<file path="src/rtl/m216a_pkg.sv">
`default_nettype none
// ============================================================================
//  Module      : m216a_pkg
//  Description : Shared constants and state encoding for the multi-modulus
//                divider that follows the MASH 1-1-1 modulator.
//  Revision    : 1.0 - initial release
// ============================================================================
package m216a_pkg;

    localparam int RATIO_W   = 4;   // matches the modulator output word
    localparam int MIN_RATIO = 2;   // smallest period the divider produces

    typedef enum logic [0:0] {
        S_IDLE = 1'b0,
        S_RUN  = 1'b1
    } state_t;

endpackage : m216a_pkg
`default_nettype wire

</file>
<file path="src/rtl/m216a_mmd_divider.sv">
`default_nettype none
// ============================================================================
//  Module      : m216a_mmd_divider
//  Description : Multi-modulus divider. Each period lasts exactly the
//                (clamped) ratio word sampled at its start; div_pulse marks
//                the first cycle and strobes the modulator for its next word.
//  Revision    : 1.0 - initial release
// ============================================================================
module m216a_mmd_divider #(
    parameter int RW        = m216a_pkg::RATIO_W,
    parameter int MIN_RATIO = m216a_pkg::MIN_RATIO,
    parameter int CW        = 16
) (
    input  logic          clk,
    input  logic          rst_n,
    input  logic          en,
    input  logic [RW-1:0] ratio,
    output logic          div_pulse,
    output logic          div_clk,
    output logic          ratio_clmp,
    output logic [CW-1:0] pulse_cnt
);

    import m216a_pkg::*;

    localparam logic [RW-1:0] C_MIN_R = RW'(MIN_RATIO);

    state_t        state_q,     state_d;
    logic [RW-1:0] cnt_q,       cnt_d;
    logic [RW-1:0] cur_r_q,     cur_r_d;
    logic          div_pulse_q, div_pulse_d;
    logic          div_clk_q,   div_clk_d;
    logic          clmp_q,      clmp_d;
    logic [CW-1:0] pcnt_q,      pcnt_d;

    logic          w_clamp;
    logic [RW-1:0] w_eff;
    logic          w_load;

    // Effective ratio and the period-start condition.
    always_comb begin
        w_clamp = (ratio < C_MIN_R);
        w_eff   = w_clamp ? C_MIN_R : ratio;
        w_load  = en && ((state_q == S_IDLE) || (cnt_q == '0));
    end

    // Next-state logic: en low wins over a reload; otherwise count down and
    // reload at the end of each period.
    always_comb begin
        state_d     = state_q;
        cnt_d       = cnt_q;
        cur_r_d     = cur_r_q;
        div_pulse_d = 1'b0;
        clmp_d      = clmp_q;
        pcnt_d      = pcnt_q;
        if (!en) begin
            state_d = S_IDLE;
            cnt_d   = '0;
        end else if (w_load) begin
            state_d     = S_RUN;
            cur_r_d     = w_eff;
            cnt_d       = w_eff - RW'(1);
            div_pulse_d = 1'b1;
            pcnt_d      = pcnt_q + CW'(1);
            clmp_d      = clmp_q | w_clamp;
        end else begin
            cnt_d = cnt_q - RW'(1);
        end
        // High while the down-counter sits in the upper half of the period,
        // giving ceil(R/2) high cycles starting with the pulse cycle.
        div_clk_d = (state_d == S_RUN) && (cnt_d >= (cur_r_d >> 1));
    end

    // State and output registers with asynchronous reset.
    always_ff @(posedge clk or negedge rst_n) begin
        if (!rst_n) begin
            state_q     <= S_IDLE;
            cnt_q       <= '0;
            cur_r_q     <= C_MIN_R;
            div_pulse_q <= 1'b0;
            div_clk_q   <= 1'b0;
            clmp_q      <= 1'b0;
            pcnt_q      <= '0;
        end else begin
            state_q     <= state_d;
            cnt_q       <= cnt_d;
            cur_r_q     <= cur_r_d;
            div_pulse_q <= div_pulse_d;
            div_clk_q   <= div_clk_d;
            clmp_q      <= clmp_d;
            pcnt_q      <= pcnt_d;
        end
    end

    assign div_pulse  = div_pulse_q;
    assign div_clk    = div_clk_q;
    assign ratio_clmp = clmp_q;
    assign pulse_cnt  = pcnt_q;

endmodule : m216a_mmd_divider
`default_nettype wire

</file>
<file path="config.mk">
export PLATFORM = ihp-sg13g2
export DESIGN_NAME = m216a_mmd_divider
export DESIGN_NICKNAME = d
export VERILOG_FILES = /design/src/rtl/m216a_pkg.sv /design/src/rtl/m216a_mmd_divider.sv
export SDC_FILE = /design/constraint.sdc
export NUM_CORES = 1
export LEC_CHECK = 0
export ABC_AREA = 1
export BUFFER_PORTS_ARGS = -buffer_cell sg13g2_buf_2
export CAP_MARGIN = 20
export CORE_MARGIN = 25
export CORE_UTILIZATION = 49
export DETAILED_ROUTE_END_ITERATION = 7
export GPL_ROUTABILITY_DRIVEN = 0
export PLACE_DENSITY = 0.84
export SLEW_MARGIN = 20
export SYNTH_ARGS = -nofsm -noshare
export SYNTH_HDL_FRONTEND = slang
export SYNTH_SLANG_ARGS = --single-unit
</file>
<file path="constraint.sdc">
create_clock -name clk -period 1.45 [get_ports clk]
set_clock_uncertainty 0.2 [all_clocks]
set_input_delay 0.145 -clock clk [delete_from_list [all_inputs] [get_ports clk]]
set_output_delay 0.145 -clock clk [all_outputs]
set_load 0.01 [all_outputs]
</file>
<file path="ihp-sg13g2_excerpts/config.mk">
# From ihp-sg13g2/config.mk (excerpt)
# A value set with ?= is a default, which the design's own settings replace.
export DONT_USE_CELLS += \
sg13g2_lgcp_1 \
sg13g2_sighold \
sg13g2_slgcp_1 \
sg13g2_dfrbp_2
export IO_PLACER_V ?= Metal2
export IO_PLACER_H ?= Metal3
export MIN_ROUTING_LAYER    ?= Metal2
export MAX_ROUTING_LAYER    ?= Metal5
</file>
<file path="ihp-sg13g2_excerpts/tech.lef">
# From ihp-sg13g2/lef/sg13g2_tech.lef (excerpt)
LAYER Metal1
  TYPE ROUTING ;
  DIRECTION HORIZONTAL ;
  PITCH 0.42 ;
  WIDTH 0.16 ;
END Metal1
LAYER Metal2
  TYPE ROUTING ;
  DIRECTION VERTICAL ;
  PITCH 0.48 ;
  WIDTH 0.20 ;
END Metal2
LAYER Metal3
  TYPE ROUTING ;
  DIRECTION HORIZONTAL ;
  PITCH 0.42 ;
  WIDTH 0.20 ;
END Metal3
LAYER Metal4
  TYPE ROUTING ;
  DIRECTION VERTICAL ;
  PITCH 0.48 ;
  WIDTH 0.20 ;
END Metal4
LAYER Metal5
  TYPE ROUTING ;
  DIRECTION HORIZONTAL ;
  PITCH 0.42 ;
  WIDTH 0.20 ;
END Metal5
# From ihp-sg13g2/lef/sg13g2_stdcell.lef (excerpt)
SITE CoreSite
  CLASS CORE ;
  SIZE 0.48 BY 3.78 ;
END CoreSite
</file>
<file path="ihp-sg13g2_excerpts/setRC.tcl">
# From ihp-sg13g2/setRC.tcl (excerpt)
# kohm/um and pF/um, for estimates until the routed wires are extracted.
set_layer_rc -layer Metal2 -resistance 2.53519E-03 -capacitance 1.69121E-04
set_layer_rc -layer Metal3 -resistance 1.54329E-03 -capacitance 1.82832E-04
set_layer_rc -layer Metal4 -resistance 6.31424E-04 -capacitance 1.66454E-04
set_layer_rc -layer Metal5 -resistance 6.84051E-04 -capacitance 8.57431E-05
set_wire_rc -signal -resistance 2.07259E-03 -capacitance 1.73072E-04
set_wire_rc -clock -resistance 2.48603E-03 -capacitance 1.44812E-04
</file>
<file path="ihp-sg13g2_excerpts/cells.lib">
/* Parts of the Liberty data used for synthesis and timing (excerpt, values as in the source).
   Cells: for some kinds of gate, the type with the most total area after synthesis (run 1). It also
   covers part of the worst setup path after layout (run 1). Some of that path's arcs have their
   delay table, with only the index points near the path's slews and loads. Other cells, attributes
   and tables are omitted. */
/* ihp-sg13g2/lib/sg13g2_stdcell_typ_1p20V_25C.lib */
library (sg13g2_stdcell_typ_1p20V_25C) {
  delay_model : table_lookup;
  capacitive_load_unit (1,pf);
  leakage_power_unit : "1pW";
  time_unit : "1ns";
  voltage_unit : "1V";
  input_threshold_pct_fall : 50;
  input_threshold_pct_rise : 50;
  nom_temperature : 25;
  nom_voltage : 1.2;
  output_threshold_pct_fall : 50;
  output_threshold_pct_rise : 50;
  slew_lower_threshold_pct_fall : 20;
  slew_lower_threshold_pct_rise : 20;
  slew_upper_threshold_pct_fall : 80;
  slew_upper_threshold_pct_rise : 80;
  operating_conditions (sg13g2_stdcell_typ_1p20V_25C) {
    process : 1;
    temperature : 25;
    voltage : 1.2;
  }
  lu_table_template (TIMING_DELAY_7x7ds1) {
    variable_1 : input_net_transition;
    variable_2 : total_output_net_capacitance;
  }
  cell (sg13g2_a21oi_1) {
    area : 9.072;
    cell_leakage_power : 114.477;
    pin (Y) {
      direction : "output";
      function : "!((A1*A2)+B1)";
    }
    pin (A1) {
      direction : "input";
      capacitance : 0.00301392;
    }
    pin (A2) {
      direction : "input";
      capacitance : 0.00304949;
    }
    pin (B1) {
      direction : "input";
      capacitance : 0.00287829;
    }
  }
  cell (sg13g2_a21oi_2) {
    area : 14.5152;
    pin (Y) {
      direction : "output";
      function : "!((A1*A2)+B1)";
      timing () {
        related_pin : "A1";
        timing_sense : negative_unate;
        timing_type : combinational;
        cell_rise (TIMING_DELAY_7x7ds1) {
          index_1 ("0.0186, 0.0966");
          index_2 ("0.001, 0.0468, 0.078");
          values ( \
            "0.0426892, 0.17852, 0.269002", \
            "0.0672979, 0.210893, 0.301835" \
          );
        }
      }
    }
    pin (A1) {
      direction : "input";
      capacitance : 0.00581304;
    }
    pin (A2) {
      direction : "input";
      capacitance : 0.00608028;
    }
    pin (B1) {
      direction : "input";
      capacitance : 0.00564011;
    }
  }
  cell (sg13g2_buf_2) {
    area : 9.072;
    pin (X) {
      direction : "output";
      function : "A";
      timing () {
        related_pin : "A";
        timing_sense : positive_unate;
        timing_type : combinational;
        cell_fall (TIMING_DELAY_7x7ds1) {
          index_1 ("0.0186, 0.0966");
          index_2 ("0.001, 0.0468, 0.078");
          values ( \
            "0.0610477, 0.122568, 0.157706", \
            "0.0973287, 0.160149, 0.195372" \
          );
        }
      }
    }
    pin (A) {
      direction : "input";
      capacitance : 0.00261926;
    }
  }
  cell (sg13g2_dfrbpq_1) {
    area : 48.9888;
    cell_leakage_power : 510.516;
    pin (Q) {
      direction : "output";
      function : "IQ";
    }
    pin (CLK) {
      direction : "input";
      capacitance : 0.00276968;
    }
    pin (D) {
      direction : "input";
      capacitance : 0.00141962;
    }
    pin (RESET_B) {
      direction : "input";
      capacitance : 0.00508666;
    }
    ff (IQ,IQN) {
      clear : "RESET_B'";
      clocked_on : "CLK";
      next_state : "D";
    }
  }
  cell (sg13g2_inv_1) {
    area : 5.4432;
    cell_leakage_power : 63.0032;
    pin (Y) {
      direction : "output";
      function : "!(A)";
    }
    pin (A) {
      direction : "input";
      capacitance : 0.00286745;
    }
  }
  cell (sg13g2_nand2_1) {
    area : 7.2576;
    cell_leakage_power : 81.2456;
    pin (Y) {
      direction : "output";
      function : "!(A*B)";
    }
    pin (A) {
      direction : "input";
      capacitance : 0.00288593;
    }
    pin (B) {
      direction : "input";
      capacitance : 0.00297812;
    }
  }
  cell (sg13g2_nand2b_1) {
    area : 9.072;
    pin (Y) {
      direction : "output";
      function : "!(!A_N*B)";
      timing () {
        related_pin : "A_N";
        timing_sense : positive_unate;
        timing_type : combinational;
        cell_fall (TIMING_DELAY_7x7ds1) {
          index_1 ("0.0186, 0.0966");
          index_2 ("0.001, 0.0234");
          values ( \
            "0.0626503, 0.158686", \
            "0.0948581, 0.191487" \
          );
        }
      }
    }
    pin (A_N) {
      direction : "input";
      capacitance : 0.00224218;
    }
    pin (B) {
      direction : "input";
      capacitance : 0.00302537;
    }
  }
  cell (sg13g2_nor3_2) {
    area : 16.3296;
    pin (Y) {
      direction : "output";
      function : "!(A+B+C)";
      timing () {
        related_pin : "C";
        timing_sense : negative_unate;
        timing_type : combinational;
        cell_rise (TIMING_DELAY_7x7ds1) {
          index_1 ("0.0966, 0.174, 0.3294");
          index_2 ("0.001, 0.0468");
          values ( \
            "0.0695274, 0.282839", \
            "0.0837911, 0.313448", \
            "0.103388, 0.372808" \
          );
        }
      }
    }
    pin (A) {
      direction : "input";
      capacitance : 0.00575969;
    }
    pin (B) {
      direction : "input";
      capacitance : 0.0057518;
    }
    pin (C) {
      direction : "input";
      capacitance : 0.00557185;
    }
  }
  cell (sg13g2_xnor2_1) {
    area : 14.5152;
    cell_leakage_power : 194.767;
    pin (Y) {
      direction : "output";
      function : "!(A^B)";
    }
    pin (A) {
      direction : "input";
      capacitance : 0.00562179;
    }
    pin (B) {
      direction : "input";
      capacitance : 0.00508831;
    }
  }
}
</file>
Word level (Yosys, flattened, before mapping)
Cells that the tools add are included.
{"block": "classes", "add_sub_neg": 3, "multipliers": 0, "div_mod_pow": 0, "order_cmp": 2, "eq_ne": 0, "shift": 0, "mux": 9, "n_bitwise": 2, "n_reduce_logical": 5}
{"operator": "4-bit two-way mux", "count": 5}
{"operator": "16-bit by 1-bit adder with 16-bit output (second input constant)", "count": 1}
{"operator": "4-bit by 1-bit subtractor with 4-bit output (second input constant)", "count": 2}
{"operator": "4-bit by 3-bit greater-or-equal comparator with 1-bit output", "count": 1}
{"operator": "4-bit zero test", "count": 1}
{"operator": "4-bit by 2-bit < comparator with 1-bit output (second input constant)", "count": 1}
{"operator": "1-bit two-way mux", "count": 4}
{"operator": "1-bit logical AND", "count": 2}
{"operator": "2-bit AND reduction", "count": 1}
{"operator": "1-bit logical OR", "count": 1}
{"operator": "1-bit inverter", "count": 1}
{"operator": "1-bit bitwise OR", "count": 1}
{"block": "totals", "reg_bits": 28, "latch_bits": 0, "mem_bits_rw": 0, "rom_bits": 0, "output_inout_bits": 19, "word_cells": 29, "n_memories": 0}

Longest topological paths before layout
Gate-level depths: netlist (run 1).
{"block": "depth", "ltp_word": 7, "depth_mapped": 14}

Worst setup path after synthesis (run 1)
No wires, ideal clock.
{"block": "synth_path", "path_kind": "reg-to-reg", "start": "register pcnt_q[1] (netlist: pulse_cnt[1])", "end": "register pcnt_q[15] (netlist: pulse_cnt[15])", "setup_ns": 0.129, "arrival_time_ns": 1.102, "required_ns": 1.121, "slack_ns": 0.019, "path_stages_with_launch": 8, "synth_period_minus_slack_ns": 1.431, "cell_sequence": "dfrbpq_1 -> nand2_2 -> nor2_2 -> nand4_1 -> nor3_2 -> nand4_1 -> nor3_1 -> xnor2_1"}
{"block": "synth_between", "elab_chain_cells": 1}
{"element": "start, declared", "line": "m216a_mmd_divider.sv:34", "source": "logic [CW-1:0] pcnt_q, pcnt_d;"}
{"element": "start signal, assigned", "line": "m216a_mmd_divider.sv:91", "source": "pcnt_q <= pcnt_d;"}
{"element": "16-bit by 1-bit adder with 16-bit output", "line": "m216a_mmd_divider.sv:64", "source": "pcnt_d = pcnt_q + CW'(1);"}
No other way between the ends.
A chain may end at the register's enable or synchronous reset.

Worst setup path after layout (run 1)
{"block": "layout_path", "start": "register cnt_q[0]", "end": "register pcnt_q[12] (netlist: pulse_cnt[12])"}
{"block": "layout_between", "elab_chain_cells": 4}
{"element": "start, declared", "line": "m216a_mmd_divider.sv:29", "source": "logic [RW-1:0] cnt_q, cnt_d;"}
{"element": "start signal, assigned", "line": "m216a_mmd_divider.sv:86", "source": "cnt_q <= cnt_d;"}
{"element": "4-bit zero test", "line": "m216a_mmd_divider.sv:44", "source": "w_load = en && ((state_q == S_IDLE) || (cnt_q == '0));"}
{"element": "1-bit logical OR", "line": "m216a_mmd_divider.sv:44"}
{"element": "1-bit logical AND", "line": "m216a_mmd_divider.sv:44"}
{"element": "2-bit AND reduction (no line)"}
No other way between the ends.

Use of the excerpt's cells after synthesis (run 1)
{"cell_type": "dfrbpq_1", "count": 27, "total_area_um2": 1322.7}
{"cell_type": "nand2_1", "count": 24, "total_area_um2": 174.2}
{"cell_type": "xnor2_1", "count": 11, "total_area_um2": 159.7}
{"cell_type": "inv_1", "count": 17, "total_area_um2": 92.5}
{"cell_type": "a21oi_1", "count": 7, "total_area_um2": 63.5}
{"cell_type": "nand2b_1", "count": 3, "total_area_um2": 27.2}
{"cell_type": "nor3_2", "count": 1, "total_area_um2": 16.3}
{"cell_type": "buf_2", "count": 1, "total_area_um2": 9.1}
{"cell_type": "types not in the excerpt (12)", "count": 38, "total_area_um2": 384.7}
{"cell_type": "total", "count": 129, "total_area_um2": 2249.9}

Slew, load and delay along the final worst setup path (run 1)
Loads are pin plus wire capacitance. Wire resistance can move a delay away from a plain table lookup.
{"block": "layout_path_start", "path_kind": "reg-to-reg", "launch_clk_at_ns": 0.1991}
{"cell_type": "dfrbpq_2", "pins": "CLK->Q", "edges": "rise->fall", "wire_delay_in_ns": 0.0000, "input_transition_ns": 0.0672, "output_load_pF": 0.0163, "cell_delay_ns": 0.2109, "out_arrival_ns": 0.4100}
{"cell_type": "nor2_2", "pins": "A->Y", "edges": "fall->rise", "wire_delay_in_ns": 0.0004, "input_transition_ns": 0.0378, "output_load_pF": 0.0140, "cell_delay_ns": 0.0847, "out_arrival_ns": 0.4950}
{"cell_type": "nand2_2", "pins": "A->Y", "edges": "rise->fall", "wire_delay_in_ns": 0.0003, "input_transition_ns": 0.0744, "output_load_pF": 0.0124, "cell_delay_ns": 0.0714, "out_arrival_ns": 0.5667}
{"cell_type": "nand2_2", "pins": "A->Y", "edges": "fall->rise", "wire_delay_in_ns": 0.0001, "input_transition_ns": 0.0557, "output_load_pF": 0.0132, "cell_delay_ns": 0.0499, "out_arrival_ns": 0.6167}
{"cell_type": "nand4_1", "pins": "A->Y", "edges": "rise->fall", "wire_delay_in_ns": 0.0002, "input_transition_ns": 0.0480, "output_load_pF": 0.0146, "cell_delay_ns": 0.1772, "out_arrival_ns": 0.7940}
{"cell_type": "nor3_2", "pins": "C->Y", "edges": "fall->rise", "wire_delay_in_ns": 0.0002, "input_transition_ns": 0.1898, "output_load_pF": 0.0071, "cell_delay_ns": 0.1169, "out_arrival_ns": 0.9112}
{"cell_type": "nand4_1", "pins": "D->Y", "edges": "rise->fall", "wire_delay_in_ns": 0.0001, "input_transition_ns": 0.1033, "output_load_pF": 0.0039, "cell_delay_ns": 0.1340, "out_arrival_ns": 1.0452}
{"cell_type": "buf_2", "pins": "A->X", "edges": "fall->fall", "wire_delay_in_ns": 0.0000, "input_transition_ns": 0.0879, "output_load_pF": 0.0189, "cell_delay_ns": 0.1176, "out_arrival_ns": 1.1628}
{"cell_type": "buf_2", "pins": "A->X", "edges": "fall->fall", "wire_delay_in_ns": 0.0003, "input_transition_ns": 0.0422, "output_load_pF": 0.0096, "cell_delay_ns": 0.0836, "out_arrival_ns": 1.2468}
{"cell_type": "nand2b_1", "pins": "A_N->Y", "edges": "fall->fall", "wire_delay_in_ns": 0.0001, "input_transition_ns": 0.0280, "output_load_pF": 0.0085, "cell_delay_ns": 0.0985, "out_arrival_ns": 1.3454}
{"cell_type": "a21oi_2", "pins": "A1->Y", "edges": "fall->rise", "wire_delay_in_ns": 0.0001, "input_transition_ns": 0.0662, "output_load_pF": 0.0031, "cell_delay_ns": 0.0641, "out_arrival_ns": 1.4096}
{"block": "layout_capture", "arrival_time_ns": 1.4096, "required_ns": 1.3342, "slack_ns": -0.0755}

==> results of run 1 <==
==> layer usage <==
layer / part of all wire / vias up / track usage
Metal5: 0 / - / 0
Metal4: 0.036 / 0 / 0
Metal3: 0.36 / 41 / 0.0535
Metal2: 0.60 / 496 / 0.127
Metal1: - / 542 / -
==> logic make-up (layout without fill, tap and decap cells) <==
family                    Yosys count  after routing  synth area share
AOI/OAI and AO/OA                  10             10            0.0419
xor gates and xnor gates           16             16             0.103
buffers and inverters              18             77            0.0452
DFF                                27             27             0.588
and+or+nand+nor                    58             58             0.222
==> registers in the layout, indices dropped and copies added (netlist names) <==
name        cells
cnt_q           4
div_clk         1
ratio_clmp      1
div_pulse       1
state_q         1
pulse_cnt      16
cur_r_q         3
==> cell type report <==
type,count,share of cell area
Inverter,17,0.0321
Timing Repair Buffer,54,0.174
Sequential cell,27,0.463
Clock buffer,5,0.0157
Clock inverter,1,0.00189
Multi-Input combinational cell,84,0.314
==> Yosys cell counts <==
cell type  number
a21o_1          1
a21oi_1         7
buf_2           1
dfrbpq_1       27
inv_1          17
nand2_1        24
nand2_2         3
nand2b_1        3
nand2b_2        1
nand3_1         8
nand4_1         2
nor2_1          6
nor2_2          3
nor2b_1         5
nor3_1          1
nor3_2          1
o21ai_1         2
or2_1           1
xnor2_1        11
xor2_1          5
==> per-stage QoR <==
step           hold WS (ns)  setup TNS [ns]  std cells
3_3_place_gp         0.0710               0        166
5_1_grt              0.0114          -0.985        188
6_report             0.0298          -0.237        188
3_5_place_dp         0.0764         -0.0414        166
4_1_cts              0.0155        -0.00441        179
2_1_floorplan       -0.0228               0        129
==> cells in the final DEF, fill, tap and decap left out, types with 3 or more instances in the layout <==
cell            n
a21oi_1         3
a21oi_2         4
buf_1          22
buf_2          32
dfrbpq_1       21
dfrbpq_2        6
dlygate4sd3_1   3
inv_1          18
nand2_1        14
nand2_2        13
nand2b_1        3
nand3_1         8
nor2_1          4
nor2_2          5
nor2b_1         3
xnor2_1        11
xor2_1          5
==> repair_timing <==
| action | in CTS | in global routing |
|---|---|---|
| endpoints found under the hold margin | 10 | 0 |
| endpoints found under the setup margin | 4 | 9 |
| hold buffers | 3 | 0 |
| gates resized for setup | 8 | 22 |
| pin swaps | 3 | 15 |
| setup buffers | 4 | 11 |
==> worst paths after layout <==
kind                       cells after the start             to  slack, ns       start
max in group asynchronous                      3  pulse_cnt[12]       0.48       rst_n
max                                           10  pulse_cnt[12]      -0.08    cnt_q[0]
min in group asynchronous                      2       cnt_q[0]       0.33       rst_n
max reg2reg                                   10  pulse_cnt[12]      -0.08    cnt_q[0]
min                                            4     cur_r_q[3]       0.03    ratio[3]
min reg2reg                                    2     ratio_clmp       0.09  ratio_clmp
==> critical path: stages, from the launching register on <==
cell	delay, ns
dfrbpq_2	0.21
nor2_2	0.08
nand2_2	0.07
nand2_2	0.05
nand4_1	0.18
nor3_2	0.12
nand4_1	0.13
buf_2	0.12
buf_2	0.08
nand2b_1	0.10
a21oi_2	0.06
==> power by group through the flow <==
stage	clock network, uW	logic, uW	registers, uW
floorplan	0	202	1280
global placement	0	385	1260
detailed placement	0	400	1260
CTS	213	417	1250
global route	246	543	1260
finish	210	488	1260
==> impl_metrics.toml, run 1 <==
[outcome]
outcome = "complete, but fails checks"
violations = "setup timing"

[synthesis]
ys_ff_latch = 27
synth_nets = 136
synth_top_cell_by_area = "dfrbpq_1"
synth_top_area_share = 0.588
synth.distinct_cells = 20
yosysSeqAreaShare = 0.588
synth.area.top_cells = "dfrbpq_1, nand2_1, xnor2_1"
syn-cell-area_um2 = 2250
yosysWarnings = 1
avgSynthCellArea_um2 = 17.4
synthCells = 129

[floorplan]
rows = 17
die_area_um2 = 13900
start_util = 0.521
well_tap_count = 0
coreArea_um2 = 4320
die_h_um = 118
io_pins = 26
dieWidth_um = 118

[drt]
wirelength_um = 4550
drt_iter0_markers = 127
firstDrtPassIters = 4
avgRoutedWirePerCell_um = 24.2
wirelength_metal2_um = 2720
vias = 1079
ant_nets = 0
wl_metal4_um = 166
dr_wl_metal3_um = 1660
drc = 0
viasPerCell = 5.74

[grt]
grt_overflow = 0
grt_pass1_wl_um = 6520
antenna_found_initial = 0
grt.total_usage = 0.0428
grt_max_degree = 9
grt_pass1_vias = 1018

[sta]
finalCriticalPeriod_ns = 1.53
period_share = 1.05
rsz0062_at_grt = "true"
setup_violations = 6
worstMarginPinSlew_ns = 0.190
drv_fanout = 0
fmaxAchievable_mhz = 656
timing.final.ws_setup_ns = -0.0755
slew_violations = 0
max_slew_margin = 0.924
finalHoldViolCount = 0

[clock_tree]
cts_buffer_depth = 2
clk_latency_ns = 0.21
cts_inserted_buffers = 5
tritoncts = "built"
cts-root-buf = "buf_2"
clkSlewWorstSetupHoldPaths_ns = 0.07
htreeDepth = 2
numClockSinks = 27

[critical_path]
crit_fanout = 3
crit_path_end_kind = "flop"
startpoint_type = "flop"
required_ns = 1.33
path_class = "flop to flop"
critPathArrivalTime_ns = 1.41

[pwr]
total_leakage_power_uw = 0.110
p_switching_uw = 462
power_frac_comb = 0.250
p_int_uw = 1490
total_power_uw = 1960
vdd_drop_max_v = 0.00489
swShare = 0.236
power_density_nw_per_um2 = 678
clkPwrFrac = 0.108
p_seq_frac = 0.643

[final_layout]
drive_above_1_share = 0.356
diodes = 0
register_area_um2 = 1330
final_cell_area_um2 = 2880
nets = 196
area_growth_pct = 28.1
fillers = 200
fin_util = 0.668
multiInputGateArea_um2 = 905

[placement]
dpl_worst_slack_ns = -0.0290
numPortBuffers = 25
dp_hpwl_um = 3120
placed_area_um2 = 2560

[hold_path]
min_path_type = "primary input to flop"

[run]
drv_cap = 0
Note: power is estimated with default switching activity, not from simulation.
==> inputs of run 2 (changes only) <==
PLACE_DENSITY = 0.77   (was 0.84)
==> impl_metrics.toml, run 2 (synthesis results as in run 1) <==
[placement]
numPortBuffers = 25
dpl_worst_slack_ns = -0.0310
dp_hpwl_um = 3080

[final_layout]
register_area_um2 = 1330
nets = 190
drive_above_1_share = 0.297
area_growth_pct = 23.5
diodes = 0
final_common_cell = "buf_2"
layout_common_cells = "buf_2, dfrbpq_1, nand2_1"
largest_register_ff_count = 16
multiInputGateArea_um2 = 856
fillers = 219

[critical_path]
crit_fanout = 3
r2r_start = "cnt_q[1]"
path_depth = 9
timing.rr.end = "pulse_cnt[13]"
crit_path_end_kind = "flop"
crit_buf_inv = 1
path_class = "flop to flop"
startpoint_type = "flop"
slowest_stage = "dfrbpq_2"
ff2ff_setup_slack_ns = 0.002
required_ns = 1.32
critPathArrivalTime_ns = 1.32
max_stage_delay_ns = 0.21
path_cells = "nor2_2 > nand2_2 > nand2_2 > nand4_1 > nor3_2 > nand4_1 > buf_2 > nor2_2 > xor2_1"
cp_top_family = "simple AND/OR/NAND/NOR gates"
worst-r2r-cell-count = 9

[floorplan]
coreArea_um2 = 4320
start_util = 0.521
die_area_um2 = 13900
rows = 17
die_h_um = 118
io_pins = 26
well_tap_count = 0
dieWidth_um = 118

[clock_tree]
cts_inserted_buffers = 5
clk_latency_ns = 0.20
cts_buffer_depth = 2
htreeDepth = 2
clkSlewWorstSetupHoldPaths_ns = 0.08
numClockSinks = 27
cts-root-buf = "buf_2"
tritoncts = "built"

[drt]
firstDrtPassIters = 4
vias = 941
drt_iter0_markers = 62
viasPerCell = 5.17
avgRoutedWirePerCell_um = 22.0
ant_nets = 0
wirelength_um = 4000
drc = 0

[pwr]
power_density_nw_per_um2 = 680
total_power_uw = 1890
total_leakage_power_uw = 0.113
vdd_drop_max_v = 0.00666

[sta]
timing.final.ws_setup_ns = 0.00167
max_slew_margin = 0.913
slew_violations = 0
period_share = 0.999
timing.hold.ws_ns = 0.0134
setup_violations = 0
rsz0062_at_grt = "true"
drv_fanout = 0
worstMarginPinSlew_ns = 0.217
finalHoldViolCount = 0
fmaxAchievable_mhz = 690
finalCriticalPeriod_ns = 1.45

[grt]
antenna_found_initial = 0
grt_max_degree = 9
grt_pass1_vias = 1000
grt_pass1_wl_um = 6390
grt_overflow = 0
grt.total_usage = 0.0415

[outcome]
outcome = "finished, final reports clean"

[hold_path]
hold_path_end = "cur_r_q[3]"
min_path_type = "primary input to flop"
whs_path_depth = 4
worst_hold_startpoint = "ratio[3]"

[run]
drv_cap = 0
run 2: changes by cell type in the layout (fill, tap and decap cells not counted), sizes merged:
cell	change
buf	-7
dlygate4sd2	+1
run 2: cell type report:
cell class / count / area share
Sequential cell: 27 / 0.479
Multi-Input combinational cell: 84 / 0.308
Timing Repair Buffer: 48 / 0.161
Inverter: 17 / 0.0333
Clock buffer: 5 / 0.0163
Clock inverter: 1 / 0.00196
run 2: worst max path at each step:
stage                          endpoint    startpoint
after floorplan           pulse_cnt[15]  pulse_cnt[1]
after global placement          div_clk      cnt_q[1]
after detailed placement        div_clk      cnt_q[2]
after CTS                 pulse_cnt[12]            en
after global routing      pulse_cnt[13]      cnt_q[2]
final                     pulse_cnt[13]      cnt_q[1]
run 2: tightest hold or removal path: stages:
cell	delay, ns
buf_2	0.06
inv_1	0.04
nor2_1	0.06
a21o_1	0.09
run 2: through the flow:
stage / cells / util / cell area, um^2 / TNS (ns)
floorplan: 129 / - / 2250 / 0
global placement: 165 / 0.592 / 2550 / -0.00552
detailed placement: 165 / 0.592 / 2550 / -0.0310
CTS: 176 / 0.624 / 2690 / 0
global route: 182 / 0.644 / 2780 / -0.365
finish: 182 / 0.644 / 2780 / 0
run 2: per-layer routing:
metal,wire length (um),track usage
Metal5,0,0
Metal2,2400,0.113
Metal3,1540,0.0591
Metal4,48,0
run 2: timing repair:
action	CTS	global route
hold endpoints to repair	11	0
endpoints found under the setup margin	3	9
gates cloned	0	0
setup buffers	1	6
hold buffers	4	0
gates resized for setup	3	14
pin swaps	1	3
run 2: report_power, final:
part | switching (uW) | internal [uW]
sequential | 58.3 | 1190
combinational | 222 | 208
clock | 143 | 71.6
total | 424 | 1470
==> inputs of run 3 (changes only) <==
CORE_UTILIZATION = 54   (was 49)
PLACE_DENSITY = 0.83   (was 0.77)
clock period = 1.4 ns   (was 1.45 ns; I/O delays follow)
==> impl_metrics.toml, run 3 (synthesis results as in run 1) <==
[placement]
dpl_worst_slack_ns = -0.124
placed_area_um2 = 2640
numPortBuffers = 25
place.detailed.instances = 177
dp_hpwl_um = 3230

[clock_tree]
tritoncts = "built"
cts_buffer_depth = 2
cts-root-buf = "buf_2"
htreeDepth = 2
cts_inserted_buffers = 5
clkSlewWorstSetupHoldPaths_ns = 0.08
clk_latency_ns = 0.21
numClockSinks = 27

[floorplan]
dieWidth_um = 115
coreArea_um2 = 3860
die_h_um = 115
die_area_um2 = 13100
rows = 16
io_pins = 26
start_util = 0.583
well_tap_count = 0

[critical_path]
path_cells = "nor2_2 > nand2_2 > nand2_2 > nand2_2 > buf_1 > buf_2 > a21o_1 > nor2_2 > nand2_1 > nand2_1 > nand2_1 > nand2_1"
slowest_stage = "dfrbpq_2"
crit_top_cell = "nand2_1"
path_class = "flop to flop"
crit_path_end_kind = "flop"
ff2ff_setup_slack_ns = -0.02
crit_start = "cnt_q[0]"
timing.rr.end = "div_clk"
worst-r2r-cell-count = 12
max_stage_delay_ns = 0.21
r2r_start = "cnt_q[0]"
required_ns = 1.30
crit_fanout = 7
crit_end = "div_clk"
critPathArrivalTime_ns = 1.32
startpoint_type = "flop"

[drt]
wirelength_metal2_um = 2530
wirelength_um = 4330
wl_metal4_um = 191
drc = 0
dr_wl_metal3_um = 1610
firstDrtPassIters = 4
viasPerCell = 5.36
ant_nets = 0
vias = 1077
avgRoutedWirePerCell_um = 21.6
drt_iter0_markers = 102

[outcome]
outcome = "complete, but fails checks"
violations = "setup timing"

[sta]
timing.final.ws_setup_ns = -0.0203
finalCriticalPeriod_ns = 1.42
setup_violations = 3
slew_violations = 0
fin_tns_setup_ns = -0.0406
max_slew_margin = 0.910
fmaxAchievable_mhz = 704
drv_fanout = 0
finalHoldViolCount = 0
rsz0062_at_grt = "true"
period_share = 1.01
worstMarginPinSlew_ns = 0.226

[pwr]
p_seq_frac = 0.636
power_density_nw_per_um2 = 686
p_switching_uw = 466
swShare = 0.230
power_frac_comb = 0.242
total_leakage_power_uw = 0.0818
clkPwrFrac = 0.122
p_int_uw = 1560
vdd_drop_max_v = 0.00621
total_power_uw = 2030

[grt]
grt_max_degree = 9
grt_pass1_wl_um = 6910
antenna_found_initial = 0
grt.total_usage = 0.0498
grt_overflow = 0
grt_pass1_vias = 1088

[final_layout]
layout.cells.non_filler = 201
final_common_cell = "buf_2"
largest_register_ff_count = 16
diodes = 0
fillers = 141
final_cell_area_um2 = 2950
layout_common_cells = "buf_2, buf_1, dfrbpq_1"
area_growth_pct = 31.2
nets = 207
drive_above_1_share = 0.328

[run]
drv_cap = 0

[hold_path]
min_path_type = "primary input to flop"
## run 3: cell count changes in the layout (fill, tap and decap cells not counted), sizes merged
cell and change:
buf +19, dlygate4sd2 -1, dlygate4sd3 +1
## run 3: through the flow
stage	util	hold slack [ns]
6_report	0.765	0.00202
3_3_place_gp	0.685	0.0691
2_1_floorplan	-	-0.0278
3_5_place_dp	0.685	0.0749
4_1_cts	0.745	0.00154
5_1_grt	0.765	0.00110
## run 3: worst min-delay path by stage
stage	to	depth (start not counted)	slack, ns	startpoint
floorplan	state_q	0	-0.03	en
global placement	ratio_clmp	2	0.07	ratio_clmp
detailed placement	ratio_clmp	2	0.07	ratio_clmp
CTS	cur_r_q[3]	4	0.002	ratio[3]
global route	div_pulse	3	0.001	en
finish	div_pulse	3	0.002	en
## run 3: layer usage
| metal | share of wire | vias to the layer above | GRT usage |
|---|---|---|---|
| Metal1 | - | 567 | - |
| Metal2 | 0.58 | 477 | 0.147 |
| Metal3 | 0.37 | 33 | 0.0627 |
| Metal4 | 0.044 | 0 | 0 |
| Metal5 | 0 | - | 0 |
## run 3: repair_timing
item | 4_1_cts | 5_1_grt
pin swaps | 8 | 9
hold endpoints to repair | 3 | 1
setup buffers | 11 | 7
gates cloned | 0 | 0
hold buffers | 3 | 1
gates resized for setup | 11 | 15
endpoints found under the setup margin | 8 | 14
## run 3: critical path: cells and delay by family (launching register included)
| family | cells | cell delay, ns |
|---|---|---|
| compound gates | 1 | 0.14 |
| buf+inv | 2 | 0.21 |
| flops | 1 | 0.21 |
| simple gates | 9 | 0.54 |
## run 3: final cells by class
cell class / instances / area [um^2] / area share
Inverter: 17 / 94.3 / 0.0320
Multi-Input combinational cell: 84 / 900 / 0.305
Timing Repair Buffer: 65 / 562 / 0.191
Clock buffer: 7 / 59.9 / 0.0203
Sequential cell: 27 / 1330 / 0.451
Clock inverter: 1 / 5.44 / 0.00184
## run 3: power groups by stage
| stage | registers, uW | logic (uW) | clock network, uW |
|---|---|---|---|
| after floorplan | 1330 | 209 | 0 |
| after global placement | 1300 | 427 | 0 |
| after detailed placement | 1310 | 447 | 0 |
| after CTS | 1290 | 481 | 248 |
| after global routing | 1300 | 545 | 283 |
| final | 1290 | 491 | 246 |
